[src/rtl/stg_pkg.sv]
// Shared game package for the shoot-em-up collision logic.
//   scan_state_t          : collision scan FSM states
//   BOSS_*                : boss hit-box offsets relative to the boss position
//                           (11-bit signed, lower bounds inclusive, upper exclusive)
//   HIT_R2_DEFAULT        : default exclusive squared-distance bullet hit threshold
//   INVULN_FRAMES_DEFAULT : default number of frames collision stays masked after a hit
package stg_pkg;

    typedef enum logic [1:0] {
        IDLE,
        SCAN,
        DRAIN,
        REPORT
    } scan_state_t;

    localparam logic signed [10:0] BOSS_X_LO = 11'sd11;
    localparam logic signed [10:0] BOSS_X_HI = 11'sd12;
    localparam logic signed [10:0] BOSS_Y_LO = 11'sd19;
    localparam logic signed [10:0] BOSS_Y_HI = 11'sd20;

    localparam int unsigned HIT_R2_DEFAULT        = 60;
    localparam int unsigned INVULN_FRAMES_DEFAULT = 90;

endpackage

[src/rtl/dist2_cmp.sv]
// Combinational squared-distance comparator between a bullet and the player.
//   ax, ay : player position (10-bit unsigned)
//   bx, by : bullet position (10-bit unsigned)
//   hit    : 1 when dx*dx + dy*dy < HIT_R2
module dist2_cmp
    import stg_pkg::*;
#(
    parameter int unsigned HIT_R2 = HIT_R2_DEFAULT
) (
    input  logic [9:0] ax,
    input  logic [9:0] ay,
    input  logic [9:0] bx,
    input  logic [9:0] by,
    output logic       hit
);

    logic signed [10:0] dx, dy;
    logic signed [10:0] ndx, ndy;
    logic [9:0]         adx, ady;
    logic [20:0]        sqx, sqy;
    logic [21:0]        sum;

    always_comb begin
        dx  = $signed({1'b0, bx}) - $signed({1'b0, ax});
        dy  = $signed({1'b0, by}) - $signed({1'b0, ay});
        ndx = -dx;
        ndy = -dy;
        // Squaring the magnitude keeps the multiplier unsigned; |d| <= 1023 fits 10 bits.
        adx = dx[10] ? ndx[9:0] : dx[9:0];
        ady = dy[10] ? ndy[9:0] : dy[9:0];
        sqx = 21'(adx) * 21'(adx);
        sqy = 21'(ady) * 21'(ady);
        sum = 22'(sqx) + 22'(sqy);
        hit = (sum < 22'(HIT_R2));
    end

endmodule

[src/rtl/collision_scheduler.sv]
// Per-frame collision scheduler: scans the bullet table one slot per cycle,
// tests each valid bullet against the player, tests the player against the boss
// hit box, and reports the result with invulnerability masking.
//   clk, rst              : clock, synchronous active-high reset
//   frame_start           : one-cycle pulse starting (or restarting) a scan
//   player_x/y, hecatia_x/y : positions, latched at frame_start
//   rd_en, rd_addr        : bullet-table read strobe and slot address
//   bullet_valid/x/y      : slot data, returned one cycle after rd_en
//   busy                  : scan in progress (SCAN, DRAIN, REPORT)
//   done                  : one-cycle scan-complete pulse
//   collision             : one-cycle unmasked hit pulse (with done)
//   hit_boss, hit_any, hit_idx : scan result, held until the next report
//   invuln                : invulnerability counter nonzero
//   overrun               : one-cycle pulse when frame_start aborts a scan
module collision_scheduler
    import stg_pkg::*;
#(
    parameter int unsigned NUM_BULLETS   = 64,
    parameter int unsigned HIT_R2        = HIT_R2_DEFAULT,
    parameter int unsigned INVULN_FRAMES = INVULN_FRAMES_DEFAULT
) (
    input  logic                           clk,
    input  logic                           rst,
    input  logic                           frame_start,
    input  logic [9:0]                     player_x,
    input  logic [9:0]                     player_y,
    input  logic [9:0]                     hecatia_x,
    input  logic [9:0]                     hecatia_y,
    output logic                           rd_en,
    output logic [$clog2(NUM_BULLETS)-1:0] rd_addr,
    input  logic                           bullet_valid,
    input  logic [9:0]                     bullet_x,
    input  logic [9:0]                     bullet_y,
    output logic                           busy,
    output logic                           done,
    output logic                           collision,
    output logic                           hit_boss,
    output logic                           hit_any,
    output logic [$clog2(NUM_BULLETS)-1:0] hit_idx,
    output logic                           invuln,
    output logic                           overrun
);

    localparam int unsigned ADDR_W = $clog2(NUM_BULLETS);
    localparam int unsigned INV_W  = $clog2(INVULN_FRAMES + 1);
    localparam logic [ADDR_W-1:0] LAST_SLOT = ADDR_W'(NUM_BULLETS - 1);

    scan_state_t state_q, state_d;

    logic [9:0]        px_q, py_q, hx_q, hy_q;
    logic [ADDR_W-1:0] addr_q;
    logic [ADDR_W-1:0] eval_idx_q;
    logic              eval_en_q;
    logic              scan_hit_q;
    logic [ADDR_W-1:0] scan_idx_q;
    logic              hit_boss_q, hit_any_q;
    logic [ADDR_W-1:0] hit_idx_q;
    logic [INV_W-1:0]  inv_cnt_q;
    logic              overrun_q;

    logic              dist_hit;
    logic              slot_hit;
    logic              boss_hit;
    logic signed [10:0] bdx, bdy;

    dist2_cmp #(
        .HIT_R2(HIT_R2)
    ) u_dist2_cmp (
        .ax (px_q),
        .ay (py_q),
        .bx (bullet_x),
        .by (bullet_y),
        .hit(dist_hit)
    );

    // eval_en_q marks data belonging to a slot issued by the current scan, so
    // slots still in flight when a scan is restarted are ignored.
    assign slot_hit = eval_en_q && bullet_valid && dist_hit;

    // Boss box tested on the player-boss difference, which always fits 11-bit
    // signed, so neither bound can wrap near 0 or 1023.
    always_comb begin
        bdx      = $signed({1'b0, px_q}) - $signed({1'b0, hx_q});
        bdy      = $signed({1'b0, py_q}) - $signed({1'b0, hy_q});
        boss_hit = (bdx >= -BOSS_X_LO) && (bdx < BOSS_X_HI) &&
                   (bdy >= -BOSS_Y_LO) && (bdy < BOSS_Y_HI);
    end

    always_ff @(posedge clk) begin
        if (rst) begin
            state_q <= IDLE;
        end else begin
            state_q <= state_d;
        end
    end

    always_comb begin
        state_d   = state_q;
        rd_en     = 1'b0;
        done      = 1'b0;
        collision = 1'b0;

        if (frame_start) begin
            state_d = SCAN;
        end else begin
            case (state_q)
                IDLE:    state_d = IDLE;
                SCAN:    if (addr_q == LAST_SLOT) state_d = DRAIN;
                DRAIN:   state_d = REPORT;
                REPORT:  state_d = IDLE;
                default: state_d = IDLE;
            endcase
        end

        rd_en = (state_q == SCAN);

        // A restart or reset landing on the report cycle suppresses the report.
        if (state_q == REPORT && !frame_start && !rst) begin
            done      = 1'b1;
            collision = (hit_boss_q || hit_any_q) && (inv_cnt_q == '0);
        end
    end

    always_ff @(posedge clk) begin
        if (rst) begin
            px_q       <= '0;
            py_q       <= '0;
            hx_q       <= '0;
            hy_q       <= '0;
            addr_q     <= '0;
            eval_idx_q <= '0;
            eval_en_q  <= 1'b0;
            scan_hit_q <= 1'b0;
            scan_idx_q <= '0;
            hit_boss_q <= 1'b0;
            hit_any_q  <= 1'b0;
            hit_idx_q  <= '0;
            inv_cnt_q  <= '0;
            overrun_q  <= 1'b0;
        end else begin
            overrun_q <= frame_start && busy;

            if (frame_start) begin
                px_q       <= player_x;
                py_q       <= player_y;
                hx_q       <= hecatia_x;
                hy_q       <= hecatia_y;
                addr_q     <= '0;
                eval_en_q  <= 1'b0;
                scan_hit_q <= 1'b0;
                scan_idx_q <= '0;
            end else begin
                eval_en_q  <= rd_en;
                eval_idx_q <= addr_q;
                if (state_q == SCAN) begin
                    addr_q <= addr_q + ADDR_W'(1);
                end
                if (slot_hit && !scan_hit_q) begin
                    scan_hit_q <= 1'b1;
                    scan_idx_q <= eval_idx_q;
                end
                // The last slot is evaluated during DRAIN, so fold it in here.
                if (state_q == DRAIN) begin
                    hit_boss_q <= boss_hit;
                    hit_any_q  <= scan_hit_q || slot_hit;
                    if (scan_hit_q) begin
                        hit_idx_q <= scan_idx_q;
                    end else if (slot_hit) begin
                        hit_idx_q <= eval_idx_q;
                    end else begin
                        hit_idx_q <= '0;
                    end
                end
            end

            if (collision) begin
                inv_cnt_q <= INV_W'(INVULN_FRAMES);
            end else if (done && inv_cnt_q != '0) begin
                inv_cnt_q <= inv_cnt_q - INV_W'(1);
            end
        end
    end

    assign busy     = (state_q != IDLE);
    assign rd_addr  = addr_q;
    assign hit_boss = hit_boss_q;
    assign hit_any  = hit_any_q;
    assign hit_idx  = hit_idx_q;
    assign invuln   = (inv_cnt_q != '0);
    assign overrun  = overrun_q;

endmodule
[config.mk]
export PLATFORM = ihp-sg13g2
export DESIGN_NAME = collision_scheduler
export DESIGN_NICKNAME = d
export VERILOG_FILES = /design/src/rtl/stg_pkg.sv /design/src/rtl/dist2_cmp.sv /design/src/rtl/collision_scheduler.sv
export SDC_FILE = /design/constraint.sdc
export NUM_CORES = 1
export LEC_CHECK = 0
export BUFFER_PORTS_ARGS = -buffer_cell sg13g2_buf_2
export CAP_MARGIN = 15
export CORE_MARGIN = 20
export CORE_UTILIZATION = 40
export DETAILED_ROUTE_END_ITERATION = 12
export PLACE_DENSITY_LB_ADDON = 0.3
export SLEW_MARGIN = 30
export SYNTH_ARGS = -nofsm -noshare
export SYNTH_HDL_FRONTEND = slang
export SYNTH_HIERARCHICAL = 1
export SYNTH_SLANG_ARGS = --single-unit
[constraint.sdc]
create_clock -name clk -period 9.7 [get_ports clk]
set_clock_uncertainty 0.15 [all_clocks]
set_input_delay 2.91 -clock clk [delete_from_list [all_inputs] [get_ports clk]]
set_output_delay 2.91 -clock clk [all_outputs]
set_load 0.02 [all_outputs]
# After elaboration in Yosys (flattened, before gate mapping)
# Cells that the tools add are included.
# classes
reduce_logical	25
bitwise_logic	1
order_cmp	5
mux	11
n_mul	2
n_addsub	9
n_eq_ne	6
# op_table
cell	n
$sub A10 B10 Y11	4
$mul A10 B10 Y20	2
$lt A22 B6 Y1 const B	1
$add A20 B20 Y21	1
$mux W10	2
$neg A10 Y10	2
$mux W7	2
$mux W6	2
$ge A11 B5 Y1 const B	1
$ge A11 B6 Y1 const B	1
$logic_and A1 B1 Y1	11
$lt A11 B5 Y1 const B	1
$lt A11 B6 Y1 const B	1
$logic_not A7 Y1	1
$reduce_bool A7 Y1	1
$sub A7 B1 Y7 const B	1
$add A6 B1 Y6 const B	1
$eq A6 B6 Y1 const B	1
$pmux W2 S3	1
$reduce_or A2 Y1	3
$eq A2 B2 Y1 const B	2
$reduce_bool A2 Y1	2
$logic_not A1 Y1	3
$mux W1	3
other kinds (8)	9
# word_totals
wordCells	76
out_inout_bits	20
reg_bits	78

# Depth between registers and ports, before layout
# Gate-level depths: netlist (run 1).
# logic_depth
ltp_word	9
mapped_depth	47
ltp_nobuf	31

# Modules after synthesis
# The synthesis (run 1) kept the hierarchy.
# modules_own_cells
module	cells_each	area_each_um2	instances
dist2_cmp	2354	24182.4	1
collision_scheduler	563	8184.6	1

# Worst setup path before layout (run 1)
# OpenSTA, ideal clock, no wires.
# synth_timing
path_type	input-to-reg
startpoint	in bullet_y[0]
endpoint	reg hit_idx_q[5] (netlist: hit_idx[5])
arrival_ps	7720
required_ps	9412
n_path_buf	12
cell_stages	42
setup_slack_ps	1692
cell_sequence	buf_8 -> nand2b_1 -> buf_4 -> a221oi_1 -> or3_1 -> buf_2 -> a22oi_1 -> buf_2 -> nand3_1 -> a21o_1 -> buf_4 -> and4_1 -> buf_4 -> or3_1 -> buf_1 -> mux2_1 -> o21ai_1 -> buf_2 -> (+6 left out) -> xnor2_1 -> o21ai_1 -> a22oi_1 -> buf_2 -> or4_1 -> a221oi_1 -> buf_4 -> nand2b_2 -> nand3b_1 -> a21oi_2 -> mux2_1 -> a221oi_1 -> and4_1 -> nand3_1 -> buf_1 -> nor2_1 -> nand2_1 -> a221oi_1
# synth_via
elab_chain_cells	9
# synth_lines
item	line	rtl
start, declared	collision_scheduler.sv:33	input logic [9:0] bullet_y,
$sub A10 B10 Y11 *	dist2_cmp.sv:25	dy = $signed({1'b0, by}) - $signed({1'b0, ay});
$neg A10 Y10	dist2_cmp.sv:27	ndy = -dy;
$mux W10 *	dist2_cmp.sv:30	ady = dy[10] ? ndy[9:0] : dy[9:0];
$mul A10 B10 Y20 *	dist2_cmp.sv:32	sqy = 21'(ady) * 21'(ady);
$add A20 B20 Y21 *	dist2_cmp.sv:33	sum = 22'(sqx) + 22'(sqy);
$lt A22 B6 Y1 *	dist2_cmp.sv:34	hit = (sum < 22'(HIT_R2));
named net dist_hit	collision_scheduler.sv:61	logic dist_hit;
$logic_and A1 B1 Y1 *	collision_scheduler.sv:78	assign slot_hit = eval_en_q && bullet_valid && dist_hit;
$mux W6 *	collision_scheduler.sv:168	end else if (slot_hit) begin
$mux W6 *	collision_scheduler.sv:166	if (scan_hit_q) begin
end signal, assigned	collision_scheduler.sv:167	hit_idx_q <= scan_idx_q;
end signal, assigned	collision_scheduler.sv:169	hit_idx_q <= eval_idx_q;
end, declared	collision_scheduler.sv:57	logic [ADDR_W-1:0] hit_idx_q;
# Mark *: on every way through the listed nets, which the timed path passes. The rest lies on a longest branch.
# A chain may end at the register's enable or synchronous reset.

# Final worst setup path (run 1)
# layout_timing
startpoint	in bullet_x[0]
endpoint	reg hit_idx_q[4] (netlist: hit_idx[4])
# layout_via
elab_chain_cells	9
# layout_lines
item	line	rtl
start, declared	collision_scheduler.sv:32	input logic [9:0] bullet_x,
$sub A10 B10 Y11 *	dist2_cmp.sv:24	dx = $signed({1'b0, bx}) - $signed({1'b0, ax});
$neg A10 Y10	dist2_cmp.sv:26	ndx = -dx;
$mux W10 *	dist2_cmp.sv:29	adx = dx[10] ? ndx[9:0] : dx[9:0];
$mul A10 B10 Y20 *	dist2_cmp.sv:31	sqx = 21'(adx) * 21'(adx);
$add A20 B20 Y21 *	dist2_cmp.sv:33	
$lt A22 B6 Y1 *	dist2_cmp.sv:34	
named net dist_hit	collision_scheduler.sv:61	
$logic_and A1 B1 Y1 *	collision_scheduler.sv:78	
$mux W6 *	collision_scheduler.sv:168	
$mux W6 *	collision_scheduler.sv:166	
# Marked as above.

==> results of run 1 <==
[final cells by class]
cell class | count | area share
repair buffers | 247 | 0.0620
flip-flops and latches | 78 | 0.119
inverters | 86 | 0.0149
multi-input cells | 2381 | 0.762
clock buffers | 17 | 0.0240
tie cells | 78 | 0.0176
clock inverters | 2 | 0.000339
[registers in the layout, indices dropped and copies added, names as in the netlist]
name and count:
px_q 10, state_q 2, inv_cnt_q 7, hit_any 1
py_q 10, eval_en_q 1, overrun 1, eval_idx_q 6
hx_q 10, rd_addr 6, hy_q 10, scan_idx_q 6
hit_boss 1, hit_idx 6, scan_hit_q 1
[routing by layer]
| metal | track usage | wire length, µm | vias to the layer above |
|---|---|---|---|
| Metal1 | - | - | 9939 |
| Metal2 | 0.236 | 39000 | 9401 |
| Metal3 | 0.146 | 34300 | 945 |
| Metal4 | 0.00551 | 5580 | 13 |
| Metal5 | 0 | 108 | - |
[stage by stage]
stage / util / hold WS (ns) / setup WS [ns] / cells / area, µm²
floorplan: - / 0.129 / 1.69 / 2994 / 32900
global placement: 0.392 / 0.145 / 0.386 / 2858 / 31200
detailed placement: 0.392 / 0.153 / 0.191 / 2858 / 31200
CTS: 0.402 / 0.161 / 0.406 / 2877 / 31900
global route: 0.404 / 0.178 / 0.00801 / 2889 / 32100
finish: 0.404 / 0.157 / 0.455 / 2889 / 32100
[worst max-delay path: cells and delay by family]
| kind | cells | cell delay, ns |
|---|---|---|
| and+or+nand+nor | 8 | 1.42 |
| AOI/OAI and AO/OA | 10 | 2.51 |
| xor gates and xnor gates | 9 | 1.88 |
| buffers and inverters | 2 | 0.22 |
| muxes | 1 | 0.18 |
[cells by family after synthesis]
group,after synthesis,synth area share
AO/OA/AOI/OAI,749,0.240
XOR/XNOR,268,0.120
buffers and inverters,457,0.127
flip-flops,78,0.118
multiplexers,52,0.0291
other,1,0.000224
AND/OR/NAND/NOR,1312,0.365
[Yosys cell counts (69+ instances only)]
| library cell | instances | area, µm² |
|---|---|---|
| nor2b_1 | 72 | 653 |
| buf_2 | 118 | 1070 |
| nor2_1 | 238 | 1730 |
| nand3_1 | 131 | 1190 |
| a221oi_1 | 99 | 1440 |
| nand2b_1 | 92 | 835 |
| nor3_1 | 92 | 835 |
| xnor2_1 | 199 | 2890 |
| and2_1 | 73 | 662 |
| a21o_1 | 82 | 1040 |
| buf_1 | 183 | 1330 |
| dfrbpq_1 | 78 | 3820 |
| o21ai_1 | 250 | 2270 |
| a21oi_1 | 258 | 2340 |
| inv_1 | 82 | 446 |
| nand2_1 | 322 | 2340 |
| xor2_1 | 69 | 1000 |
[worst paths after layout]
check | cells after the start | from | endpoint
worst max register to register | 33 | py_q[0] | hit_idx[4]
worst min-delay path | 2 | inv_cnt_q[2] | inv_cnt_q[2]
worst min register to register | 2 | inv_cnt_q[2] | inv_cnt_q[2]
worst max-delay path | 30 | bullet_x[0] | hit_idx[4]
[what timing repair did]
item | in CTS | in global routing
resized for setup | 0 | 3
setup buffers | 0 | 12
hold endpoints to repair | 0 | 0
endpoints found under the setup margin | 0 | 13
==> results.json, run 1 <==
{
  "totalWireLength_mm": 79.0,
  "rows": 74,
  "gp_congestion": 0.549,
  "final_common_cell": "nand2_1",
  "coreArea_mm2": 0.0795,
  "post-route-period-util": 0.953,
  "rsz0062_at_grt": "false",
  "cts_sinks": 78,
  "syn_area_mm2": 0.0324,
  "cp.required_ns": 9.61,
  "via_per_inst": 7.03,
  "n_tap_cell": 0,
  "ios": 84,
  "slew_viol_final": 0,
  "slew_headroom": 0.777,
  "yosysSeqAreaShare": 0.118,
  "drtPass1Iterations": 5,
  "die_h_um": 324,
  "ys_ff_latch": 78,
  "start_kind": "primary input",
  "ff2ff_setup_slack_ns": 2.80,
  "htree_levels": 4,
  "initial_utilization": 0.407,
  "worstMarginPinSlew_ns": 0.559,
  "grt_pass1_wl_mm": 123,
  "fmax_ghz": 0.108,
  "synthFlopType": "dfrbpq_1",
  "path_clk_slew_ns": 0.02,
  "final_cell_mix": "nand2_1, a21oi_1, o21ai_1",
  "fin_crit_ns": 9.24,
  "setup_viol": 0,
  "critical_path_class": "in2reg",
  "cts_buffers": 17,
  "cp_max_fo": 8,
  "drive_above_1_share": 0.0575,
  "drc": 0,
  "layout.nets": 2953,
  "cts-root-buf": "buf_16",
  "yosysUniqueCellTypes": 42,
  "post_drt_wl_per_cell_um": 27.4,
  "clk_latency_ns": 0.21,
  "portBuffers": 83,
  "yosysWarnings": 4,
  "outcome": "finished, violations left",
  "area_growth_pct": -0.891,
  "die_area_mm2": 0.105,
  "drt_iter0_drc": 1697,
  "critPathArrivalTime_ns": 9.16,
  "cts_tree": "built",
  "hold_violations": 0,
  "crit_path_top_delay_cell": "a21oi_1",
  "n_fill_cell": 5285,
  "synth.avg_cell_area_um2": 11.1,
  "fin_setup_tns_ns": 0,
  "postCtsHoldBufs": 0,
  "grt_antenna_before_repair": 0,
  "die_w_um": 324,
  "endpoint_kind": "register",
  "failed_checks": "max-fanout violations",
  "cpPeakStageDelay_ns": 0.46,
  "syn_inst": 2917,
  "num_vias": 20300,
  "multiInputGateArea_mm2": 0.0244,
  "overflow": 0,
  "grt_pass1_vias": 19000,
  "crit_top_cell": "xnor2_1",
  "antenna_left": 0,
  "antenna_cells": 0,
  "drv_fanout": 1,
  "final-seq-area_mm2": 0.00382,
  "maxCapViolations": 0,
  "gr-usage-all-layers": 0.0943,
  "hold_class": "reg2reg",
  "grt_max_degree": 17,
  "cts_max_path_buffers": 2,
  "dp_hpwl_mm": 66.6
}
Power of run 1 is not shown: default switching activity piles up to over one toggle a cycle in this logic, so the estimate is an artifact.
==> inputs of run 2 (changes only) <==
--- a/config.mk
+++ b/config.mk
@@ -5,7 +5,7 @@
 export SDC_FILE = /design/constraint.sdc
 export NUM_CORES = 1
 export LEC_CHECK = 0
-export BUFFER_PORTS_ARGS = -buffer_cell sg13g2_buf_2
+export BUFFER_PORTS_ARGS = -buffer_cell sg13g2_buf_4
 export CAP_MARGIN = 15
 export CORE_MARGIN = 20
 export CORE_UTILIZATION = 40
==> results.json, run 2 (same netlist as run 1, synthesis figures left out) <==
{
  "outcome": "finished, violations left",
  "failed_checks": "max-fanout violations",
  "slew_headroom": 0.769,
  "dp_cells": 2860,
  "worstMarginPinSlew_ns": 0.579,
  "die_area_mm2": 0.105,
  "layout.nets": 2959,
  "cts-root-buf": "buf_16",
  "cts_tree": "built",
  "grt_pass1_wl_mm": 123,
  "drv_fanout": 1,
  "path_clk_slew_ns": 0.02,
  "drtPass1Iterations": 5,
  "num_vias": 20100,
  "hold_class": "reg2reg",
  "grt_max_degree": 17,
  "overflow": 0,
  "worst_hold_slack_ns": 0.160,
  "cpPeakStageDelay_ns": 0.29,
  "final_common_cell": "nand2_1",
  "final_cell_mix": "nand2_1, a21oi_1, o21ai_1",
  "n_tap_cell": 0,
  "antenna_left": 0,
  "critPathArrivalTime_ns": 9.05,
  "cts_buffers": 17,
  "initial_utilization": 0.407,
  "start_kind": "primary input",
  "grt_pass1_vias": 19000,
  "cp_max_fo": 8,
  "cts_sinks": 78,
  "fin_crit_ns": 9.13,
  "crit_path_top_delay_cell": "o21ai_1",
  "gr-usage-all-layers": 0.0943,
  "htree_levels": 4,
  "crit_top_cell": "o21ai_1",
  "totalWireLength_mm": 78.8,
  "cp.required_ns": 9.62,
  "die_h_um": 324,
  "coreArea_mm2": 0.0795,
  "via_per_inst": 6.95,
  "ios": 84,
  "rows": 74,
  "portBuffers": 83,
  "fmax_ghz": 0.110,
  "setup_viol": 0,
  "drive_above_1_share": 0.0566,
  "drt_iter0_drc": 1555,
  "antenna_cells": 0,
  "critical_path_class": "in2reg",
  "die_w_um": 324,
  "ff2ff_setup_slack_ns": 2.95,
  "dp_hpwl_mm": 66.4,
  "hold_violations": 0,
  "post-route-period-util": 0.941,
  "maxCapViolations": 0,
  "clk_latency_ns": 0.22,
  "fin_setup_tns_ns": 0,
  "area_growth_pct": 0.560,
  "grt_antenna_before_repair": 0,
  "n_fill_cell": 5253,
  "postCtsHoldBufs": 0,
  "drc": 0,
  "fin_cells": 2895,
  "endpoint_kind": "register",
  "cts_max_path_buffers": 2,
  "gp_congestion": 0.540,
  "post_drt_wl_per_cell_um": 27.2,
  "slew_viol_final": 0
}
run 2: cell count changes in the layout (fill, tap and decap cells not counted), sizes merged:
cell / delta
buf: +6
run 2: final cells by class:
cell class | instances | area (µm²) | share of cell area
Multi-Input combinational cell | 2381 | 24400 | 0.751
Sequential cell | 78 | 3820 | 0.117
Timing Repair Buffer | 253 | 2470 | 0.0759
Clock buffer | 17 | 771 | 0.0237
Tie cell | 78 | 566 | 0.0174
Inverter | 86 | 479 | 0.0147
Clock inverter | 2 | 10.9 | 0.000334
run 2: per-stage QoR:
stage / instance area [µm²] / utilization / worst slack [ns]
after floorplan: 32900 / - / 1.69
after global placement: 31600 / 0.398 / 0.313
after detailed placement: 31600 / 0.398 / 0.0779
after CTS: 32400 / 0.408 / 0.309
after global routing: 32600 / 0.410 / -0.0146
final: 32600 / 0.410 / 0.573
run 2: critical path: cells and delay by family:
kind | cells | cell delay [ns]
AO/OA/AOI/OAI | 13 | 2.15
XOR/XNOR | 2 | 0.35
buffers and inverters | 6 | 0.97
multiplexers | 1 | 0.18
AND/OR/NAND/NOR | 14 | 2.49
run 2: final timing paths:
path,from,end,cells after the start
hold / removal,hit_idx[5],hit_idx[5],2
hold reg to reg,hit_idx[5],hit_idx[5],2
setup / recovery,bullet_x[0],hit_idx[1],36
setup reg to reg,px_q[0],hit_idx[1],33
run 2: per-layer routing:
| layer | global-route usage | wire, µm | vias up |
|---|---|---|---|
| Metal5 | 0 | 50 | - |
| Metal3 | 0.144 | 33500 | 971 |
| Metal4 | 0.00720 | 6470 | 13 |
| Metal2 | 0.236 | 38800 | 9199 |
| Metal1 | - | - | 9940 |
run 2: what timing repair did:
item                                    in CTS  in global routing
endpoints found under the setup margin       0                 14
endpoints found under the hold margin        0                  0
gates resized for setup                      0                  2
setup buffers                                0                 16
Power of run 2 is left out for the same reason.
